==> src/rtl/voice_mixer.sv <==
// Four-voice mixer: scales each time-multiplexed voice sample by its decay envelope,
// sums one frame (slots 0..3) and emits a saturated 8-bit unsigned sample per frame.
module voice_mixer #(
    parameter int unsigned SHIFT     = 2,
    parameter int unsigned DECAY_DIV = 256,
    parameter int unsigned SUSTAIN   = 96
) (
    input  logic        clk,
    input  logic        rst_n,
    input  logic [1:0]  slot,
    input  logic [7:0]  sample_in,
    input  logic [3:0]  note_change,
    output logic [7:0]  mix_sample,
    output logic        mix_valid,
    output logic [31:0] env_level
);

    localparam int unsigned ACC_W  = 10;
    localparam int unsigned PRE_W  = 16;
    localparam int unsigned SUM_W  = 11;
    localparam int unsigned PROD_W = 18;
    localparam int unsigned NVOICE = 4;

    logic [7:0]               env_q [NVOICE];
    logic [7:0]               env_d [NVOICE];
    logic signed [ACC_W-1:0]  acc_q, acc_d;
    logic [PRE_W-1:0]         presc_q, presc_d;
    logic [7:0]               mix_q, mix_d;
    logic                     valid_q, valid_d;

    logic signed [8:0]        s_c;
    logic signed [PROD_W-1:0] s_ext_c, env_ext_c, prod_c;
    logic signed [ACC_W-1:0]  term_c, total_c;
    logic signed [SUM_W-1:0]  biased_c;
    logic [7:0]               clamped_c;
    logic                     decay_tick_c;

    // Per-slot voice term and the biased, saturated frame result.
    always_comb begin
        s_c       = $signed({1'b0, sample_in}) - 9'sd128;
        s_ext_c   = PROD_W'(s_c);
        env_ext_c = PROD_W'({1'b0, env_q[slot]});
        prod_c    = s_ext_c * env_ext_c;
        term_c    = ACC_W'(prod_c >>> 8);
        total_c   = acc_q + term_c;
        biased_c  = SUM_W'(total_c >>> SHIFT) + 11'sd128;
        if (biased_c < 11'sd0) begin
            clamped_c = 8'd0;
        end else if (biased_c > 11'sd255) begin
            clamped_c = 8'd255;
        end else begin
            clamped_c = biased_c[7:0];
        end
    end

    // Frame accumulation, output strobe and decay prescaler.
    always_comb begin
        acc_d        = acc_q;
        mix_d        = mix_q;
        valid_d      = 1'b0;
        presc_d      = presc_q;
        decay_tick_c = 1'b0;
        case (slot)
            2'd0: acc_d = term_c;
            2'd1,
            2'd2: acc_d = total_c;
            default: begin
                mix_d   = clamped_c;
                valid_d = 1'b1;
                if (presc_q == PRE_W'(DECAY_DIV - 1)) begin
                    presc_d      = '0;
                    decay_tick_c = 1'b1;
                end else begin
                    presc_d = presc_q + PRE_W'(1);
                end
            end
        endcase
    end

    // Retrigger beats decay; decay stops at the sustain floor.
    always_comb begin
        for (int v = 0; v < NVOICE; v++) begin
            env_d[v] = env_q[v];
            if (note_change[v]) begin
                env_d[v] = 8'd255;
            end else if (decay_tick_c && (32'(env_q[v]) > SUSTAIN)) begin
                env_d[v] = env_q[v] - 8'd1;
            end
        end
    end

    always_ff @(posedge clk or negedge rst_n) begin
        if (!rst_n) begin
            acc_q   <= '0;
            presc_q <= '0;
            mix_q   <= 8'd128;
            valid_q <= 1'b0;
            for (int v = 0; v < NVOICE; v++) begin
                env_q[v] <= 8'd0;
            end
        end else begin
            acc_q   <= acc_d;
            presc_q <= presc_d;
            mix_q   <= mix_d;
            valid_q <= valid_d;
            for (int v = 0; v < NVOICE; v++) begin
                env_q[v] <= env_d[v];
            end
        end
    end

    assign mix_sample = mix_q;
    assign mix_valid  = valid_q;
    assign env_level  = {env_q[3], env_q[2], env_q[1], env_q[0]};

endmodule

==> config.mk <==
export PLATFORM = asap7
export DESIGN_NAME = voice_mixer
export DESIGN_NICKNAME = d
export VERILOG_FILES = /design/src/rtl/voice_mixer.sv
export SDC_FILE = /design/constraint.sdc
export NUM_CORES = 1
export LEC_CHECK = 0
export CAP_MARGIN = 20
export CORE_AREA = 0.8 0.8 21.4 21.6
export CORNER = BC
export DETAILED_ROUTE_END_ITERATION = 12
export DIE_AREA = 0 0 22.2 22.4
export DONT_BUFFER_PORTS = 1
export PLACE_DENSITY = 0.44
export SLEW_MARGIN = 20
export SYNTH_ARGS = -nofsm -noshare
export SYNTH_HDL_FRONTEND = slang
export SYNTH_SLANG_ARGS = --single-unit
==> constraint.sdc <==
# times in ps, capacitances in fF
create_clock -name clk -period 1570 [get_ports clk]
set_clock_uncertainty 10 [all_clocks]
set_input_delay 235.5 -clock clk [delete_from_list [all_inputs] [get_ports clk]]
set_output_delay 235.5 -clock clk [all_outputs]
set_load 2 [all_outputs]
* Word-level counts from Yosys, hierarchy flattened
Index checks and enable logic that the tools add are counted.
** Cells by class
- Equal/unequal tests :: 3
- Magnitude comparators :: 7
- Muxes and demuxes :: 18
- Multiply operators :: 1
- Bitwise gates (word level) :: 1
- Add/subtract/negate cells :: 8
- Reductions and logical operators :: 12
** Operator list (number)
- $mux W8 :: 12
- $gt A8 B7 Y1 const B :: 4
- $sub A8 B1 Y8 const B :: 4
- $pmux W10 S2 :: 1
- $mul A9 B9 Y18 :: 1
- $add A16 B1 Y16 const B :: 1
- $bmux W8 S2 :: 1
- $eq A16 B8 Y1 const B :: 1
- $mux W16 :: 1
- $add A10 B10 Y10 :: 1
- $add A8 B9 Y10 const B :: 1
- $gt A10 B9 Y1 const B :: 1
- $lt A10 B1 Y1 const B :: 1
- $reduce_bool A2 Y1 :: 5
- $sub A8 B8 Y9 const B :: 1
- $logic_and A1 B1 Y1 :: 4
- $ge A3 B3 Y1 const B :: 1
- $mux W1 :: 3
- $not A2 Y3 :: 1
- $reduce_or A3 Y1 :: 1
- $eq A2 B1 Y1 const B :: 1
- $eq A2 B2 Y1 const B :: 1
- $logic_not A2 Y1 :: 1
- $reduce_or A2 Y1 :: 1
** Storage, ports and cells
- Input bits :: 16
- Output and inout bits :: 41
- Register bits :: 67
- Word-level logic and storage cells :: 58

* Depth between registers and ports, before layout
- Word-level depth :: 10
- Mapped depth :: 29
- Mapped depth without buffers :: 26

* Worst setup path before layout
Ideal clock, no wire load.
- Path type :: input -> register
- Start :: input port slot[1]
- End :: register acc_q[8]
- Setup time :: 14.8 ps
- Arrival :: 891.9 ps
- Stages :: 29
- Buffers on the path :: 3
- Setup slack :: 653.3 ps
- Required time :: 1545.2 ps
- Path through :: BUFx6f -> BUFx12f -> NAND2x1 -> OA211x2 -> OR2x2 -> BUFx2 -> AND2x2 -> FAx1 -> INVx1 -> FAx1 -> INVx1 -> AND2x2 -> FAx1 -> INVx1 -> NAND2x1 -> OA33x2 -> AO211x2 -> OR4x1 -> AND5x1 -> INVx1 -> FAx1 -> MAJx2 -> OA22x2 -> AO32x1 -> AO21x1 -> MAJx2 -> OA211x2 -> OR2x2 -> NOR2x1
** Between the ends
- Word-level cells in the longest chain between the ends :: 7
- Elaborated cells between the ends (all ways) :: 12
- Those cells by class :: add/sub: 1; mul: 1; eq/ne: 2; mux: 4; bitwise: 1; reduce/logical: 3
** RTL lines
- start, declared :: line 10 : input logic [1:0] slot,
- $not A2 Y3 (not written as such) :: line 42 : env_ext_c = PROD_W'({1'b0, env_q[slot]});
- $bmux W8 S2 :: line 42
- $mux W8 (not written as such) (2 in series) :: line 42
- $mul A9 B9 Y18 :: line 43 : prod_c = s_ext_c * env_ext_c;
- $add A10 B10 Y10 :: line 45 : total_c = acc_q + term_c;
- $pmux W10 S2 :: line 63 : case (slot)
- end signal, assigned :: line 94 : acc_q <= '0;
- end signal, assigned :: line 102 : acc_q <= acc_d;
- end, declared :: line 26 : logic signed [ACC_W-1:0] acc_q, acc_d;
Several ways; a longest one is shown, not always the timed one. The select of a mux whose other input is x is not followed.
A chain may end at the register's enable or synchronous reset.

* Worst setup path in the final report
- Start :: input port slot[0]
- End :: register acc_q[9]
The elaborated chain is that of the path after synthesis.

==> metrics.txt <==
# TYPE chip_impl_metric gauge
chip_impl_info{name="run_status",value="completed"} 1
chip_impl_info{name="tritoncts_clock_tree",value="done"} 1
chip_impl_metric{name="period_share",unit=""} 0.597
chip_impl_info{name="worst_hold_path_type",value="register to register"} 1
chip_impl_info{name="top_signal_layer_used",value="M5"} 1
chip_impl_metric{name="core",unit="um2"} 428
chip_impl_metric{name="place_hpwl",unit="mm"} 1.73
chip_impl_metric{name="cts_made_buffers",unit=""} 9
chip_impl_metric{name="grt.overflow.total",unit=""} 0
chip_impl_metric{name="synthXorXnorAreaFrac",unit=""} 0.140
chip_impl_info{name="hold_path_startpoint",value="env_level[31]$_DFFE_PN0P_"} 1
chip_impl_info{name="worstSetupStartpoint",value="slot[0]"} 1
chip_impl_info{name="cp_cell_sequence",value="INVx1 -> OA211x2 -> AO21x1 -> XNOR2x2 -> XNOR2x2 -> AND2x2 -> FAx1 -> FAx1 -> FAx1 -> XOR2x2 -> NAND2x1 -> AO211x2 -> MAJx2 -> XNOR2x2 -> OA221x2 -> AND4x1 -> OR4x1 -> OA211x2 -> OR2x2 -> NOR2x2"} 1
chip_impl_info{name="crit_path_top_delay_cell",value="FAx1_ASAP7_75t_R"} 1
chip_impl_metric{name="detail_route.iter0.violations",unit=""} 145
chip_impl_metric{name="gr-usage-all-layers",unit=""} 0.0550
chip_impl_metric{name="layout.area.seq",unit="um2"} 25.4
chip_impl_metric{name="m4_wirelength",unit="um"} 128
chip_impl_metric{name="chipHeight",unit="um"} 22.4
chip_impl_metric{name="detailroute.via_count",unit=""} 6964
chip_impl_metric{name="dieWidth",unit="um"} 22.2
chip_impl_metric{name="required",unit="ps"} 1595
chip_impl_metric{name="synth_area_per_cell",unit="um2"} 0.126
chip_impl_metric{name="timing.critical_path.slowest_cell_delay",unit="ps"} 111
chip_impl_metric{name="post-cts-setup-buffers",unit=""} 0
chip_impl_metric{name="report.final.slew_viol_count",unit=""} 0
chip_impl_metric{name="finalSetupTns",unit="ps"} 0
chip_impl_metric{name="grt_max_degree",unit=""} 68
chip_impl_metric{name="synth_top_area_share",unit=""} 0.243
chip_impl_metric{name="hold_depth",unit=""} 1
chip_impl_metric{name="worstSkewPairLatency",unit="ps"} 51
chip_impl_metric{name="cts_resized",unit=""} 0
chip_impl_metric{name="async_set_reset_flop_share_out_of_synthesis",unit=""} 1.00
chip_impl_metric{name="ant_nets",unit=""} 0
chip_impl_metric{name="synthAdderAreaFrac",unit=""} 0.0987
chip_impl_metric{name="route.m3.wl",unit="mm"} 1.13
chip_impl_metric{name="floorplan_die_area",unit="um2"} 497
chip_impl_metric{name="area_growth",unit="%"} 5.53
chip_impl_metric{name="max-cap-violations",unit=""} 0
chip_impl_metric{name="fmax",unit="MHz"} 1070
chip_impl_metric{name="reg2reg_depth",unit=""} 20
chip_impl_metric{name="io_buffers",unit=""} 0
chip_impl_metric{name="first_global_vias",unit=""} 6417
chip_impl_info{name="setup.worst_path.class",value="input pin to register"} 1
chip_impl_metric{name="syn_area",unit="um2"} 105
chip_impl_metric{name="slew-limit-headroom",unit=""} 0.576
chip_impl_info{name="timing.critical_path.from_type",value="input pin"} 1
chip_impl_metric{name="start_util",unit=""} 0.245
chip_impl_metric{name="worst_slew_pin_slew",unit="ps"} 136
chip_impl_metric{name="ctsLongestPathBuffers",unit=""} 2
chip_impl_info{name="post-synth-top-count-cell",value="INVx1_ASAP7_75t_R"} 1
chip_impl_metric{name="footprint_of_the_multi_input_gates",unit="um2"} 70.6
chip_impl_info{name="ys.flop_type",value="DFFASRHQNx1_ASAP7_75t_R"} 1
chip_impl_metric{name="routabilityCongestion",unit=""} 0.541
chip_impl_info{name="leading_cell_types_by_count_after_synthesis",value="121 x INVx1_ASAP7_75t_R, 83 x AND2x2_ASAP7_75t_R, 68 x XNOR2x2_ASAP7_75t_R, 67 x DFFASRHQNx1_ASAP7_75t_R, 53 x NAND2x1_ASAP7_75t_R"} 1
chip_impl_metric{name="antenna_cells_inserted",unit=""} 0
chip_impl_info{name="grt_setup_unrepaired",value="false"} 1
chip_impl_metric{name="synthSimpleGateAreaFrac",unit=""} 0.261
chip_impl_metric{name="syn_inst",unit=""} 831
chip_impl_metric{name="grt_first_pass_wirelength",unit="mm"} 3.47
chip_impl_metric{name="top_level_ports",unit=""} 57
chip_impl_info{name="worstReg2RegStart",value="env_level[9]$_DFFE_PN0P_"} 1
chip_impl_metric{name="drt_via_density",unit=""} 6.78
chip_impl_metric{name="wl",unit="mm"} 2.25
chip_impl_metric{name="synth_compound_area_frac",unit=""} 0.175
chip_impl_metric{name="worstPathMaxFanout",unit=""} 22
chip_impl_info{name="synth_area_leaders",value="DFFASRHQNx1_ASAP7_75t_R 24%, XNOR2x2_ASAP7_75t_R 10%, FAx1_ASAP7_75t_R 8.0%"} 1
chip_impl_metric{name="final_net_count",unit=""} 925
chip_impl_metric{name="wl_per_cell",unit="um"} 2.19
chip_impl_metric{name="layout_min_cycle_time",unit="ps"} 937
chip_impl_metric{name="yosys_register_bits",unit=""} 67
chip_impl_metric{name="synth_warnings",unit=""} 1
chip_impl_metric{name="synth_cell_types",unit=""} 42
chip_impl_metric{name="timing.final.setup_violations",unit=""} 0
chip_impl_metric{name="share_of_cells_above_drive_strength_1",unit=""} 0.362
chip_impl_info{name="clk_root_buffer_cell",value="BUFx4_ASAP7_75t_R"} 1
chip_impl_metric{name="post-route-drc-count",unit=""} 0
chip_impl_info{name="crit_path_end_kind",value="register"} 1
chip_impl_metric{name="holdBufCountCts",unit=""} 0
chip_impl_metric{name="n_fill_cell",unit=""} 1964
chip_impl_info{name="post-synth-top-area-cell",value="DFFASRHQNx1_ASAP7_75t_R"} 1
chip_impl_metric{name="hold_violations",unit=""} 0
chip_impl_metric{name="clock_sink_count",unit=""} 67
chip_impl_metric{name="total_iterations_of_the_first_detailed_routing_run",unit=""} 2
chip_impl_metric{name="synth_seq_area_share",unit=""} 0.243
chip_impl_metric{name="clock_transition_at_the_register_clock_pins_on_the_worst_setup_and_hold_paths_after_cts",unit="ps"} 22
chip_impl_info{name="synth_comb_area_leader",value="simple AND/OR/NAND/NOR gates"} 1
chip_impl_metric{name="num_rows",unit=""} 77
chip_impl_metric{name="ctsHtreeMaxLevel",unit=""} 3
chip_impl_metric{name="cp.arrival",unit="ps"} 962
chip_impl_metric{name="wirelength_m2",unit="um"} 927
==> registers in the layout, summed over array words and instances, names as in the netlist <==
register / flops
presc_q: 16
mix_valid: 1
acc_q: 10
env_level: 32
mix_sample: 8
==> layout by cell type, fill, tap and decap left out, types with 5 or more instances in the layout <==
master / count
AND3x1_ASAP7_75t_R: 29
OR4x1_ASAP7_75t_R: 7
FAx1_ASAP7_75t_R: 41
AND5x1_ASAP7_75t_R: 9
AO211x2_ASAP7_75t_R: 7
NOR3x1_ASAP7_75t_R: 5
OA21x2_ASAP7_75t_R: 31
OR3x1_ASAP7_75t_R: 30
INVx1_ASAP7_75t_R: 121
DFFASRHQNx1_ASAP7_75t_R: 67
OAI21x1_ASAP7_75t_R: 18
AO21x1_ASAP7_75t_R: 38
AND4x1_ASAP7_75t_R: 10
AND2x2_ASAP7_75t_R: 83
OR2x2_ASAP7_75t_R: 37
MAJx2_ASAP7_75t_R: 15
BUFx4_ASAP7_75t_R: 9
AOI211x1_ASAP7_75t_R: 5
AO221x1_ASAP7_75t_R: 6
TIEHIx1_ASAP7_75t_R: 67
AOI21x1_ASAP7_75t_R: 13
OA211x2_ASAP7_75t_R: 26
NOR2x1_ASAP7_75t_R: 28
XOR2x2_ASAP7_75t_R: 22
NAND2x1_ASAP7_75t_R: 53
XNOR2x2_ASAP7_75t_R: 68
==> path summary, 6_finish.rpt <==
| check | endpoint | slack, ps |
|---|---|---|
| setup reg to reg | acc_q[9]$_DFFE_PN0P_ | 784 |
| setup / recovery | acc_q[9]$_DFFE_PN0P_ | 633 |
| min in group asynchronous | mix_sample[5]$_DFFE_PN0N_ | 157 |
| max in group asynchronous | env_level[0]$_DFFE_PN0P_ | 1354 |
| hold reg to reg | env_level[31]$_DFFE_PN0P_ | 35 |
| hold / removal | env_level[31]$_DFFE_PN0P_ | 35 |
==> per-layer routing <==
| layer | vias to the layer above | track usage |
|---|---|---|
| M6 | 0 | 0 |
| M7 | - | 0 |
| M1 | 2641 | - |
| M3 | 199 | 0.113 |
| M5 | 0 | 0.0127 |
| M2 | 4086 | 0.124 |
| M4 | 38 | 0.0186 |
==> cell families after synthesis <==
kind of cell,Yosys count
and+or+nand+nor,298
buffers and inverters,162
AOI/OAI and AO/OA,156
xor gates and xnor gates,91
DFF,67
adders and majority gates,56
other,1
==> area by class of cell <==
type	instances	share of cell area
clock buffers	10	0.00897
clock inverters	6	0.00712
inverters	122	0.0484
multi-input cells	601	0.638
flip-flops and latches	67	0.230
well taps	154	0.0406
tie cells	67	0.0265
==> through the flow <==
step	utilization	std cells	hold WS, ps	cell area, um2	worst slack (ps)
2_1_floorplan	-	897	31.1	108	653
3_3_place_gp	0.254	1011	35.7	109	600
3_5_place_dp	0.254	1011	34.9	109	591
4_1_cts	0.258	1027	35.2	111	642
5_1_grt	0.258	1027	36.6	111	615
6_report	0.258	1027	35.1	111	633
==> worst max-delay path: cells and delay by family <==
family | cells | cell delay (ps)
adders and majority gates | 4 | 314
AOI/OAI and AO/OA | 5 | 141
xor gates and xnor gates | 4 | 123
and+or+nand+nor | 6 | 110
buffers and inverters | 1 | 23
Power is left out: the tool's default activity adds up to more than one toggle a clock period on the data nets, which glitch-free logic cannot reach.
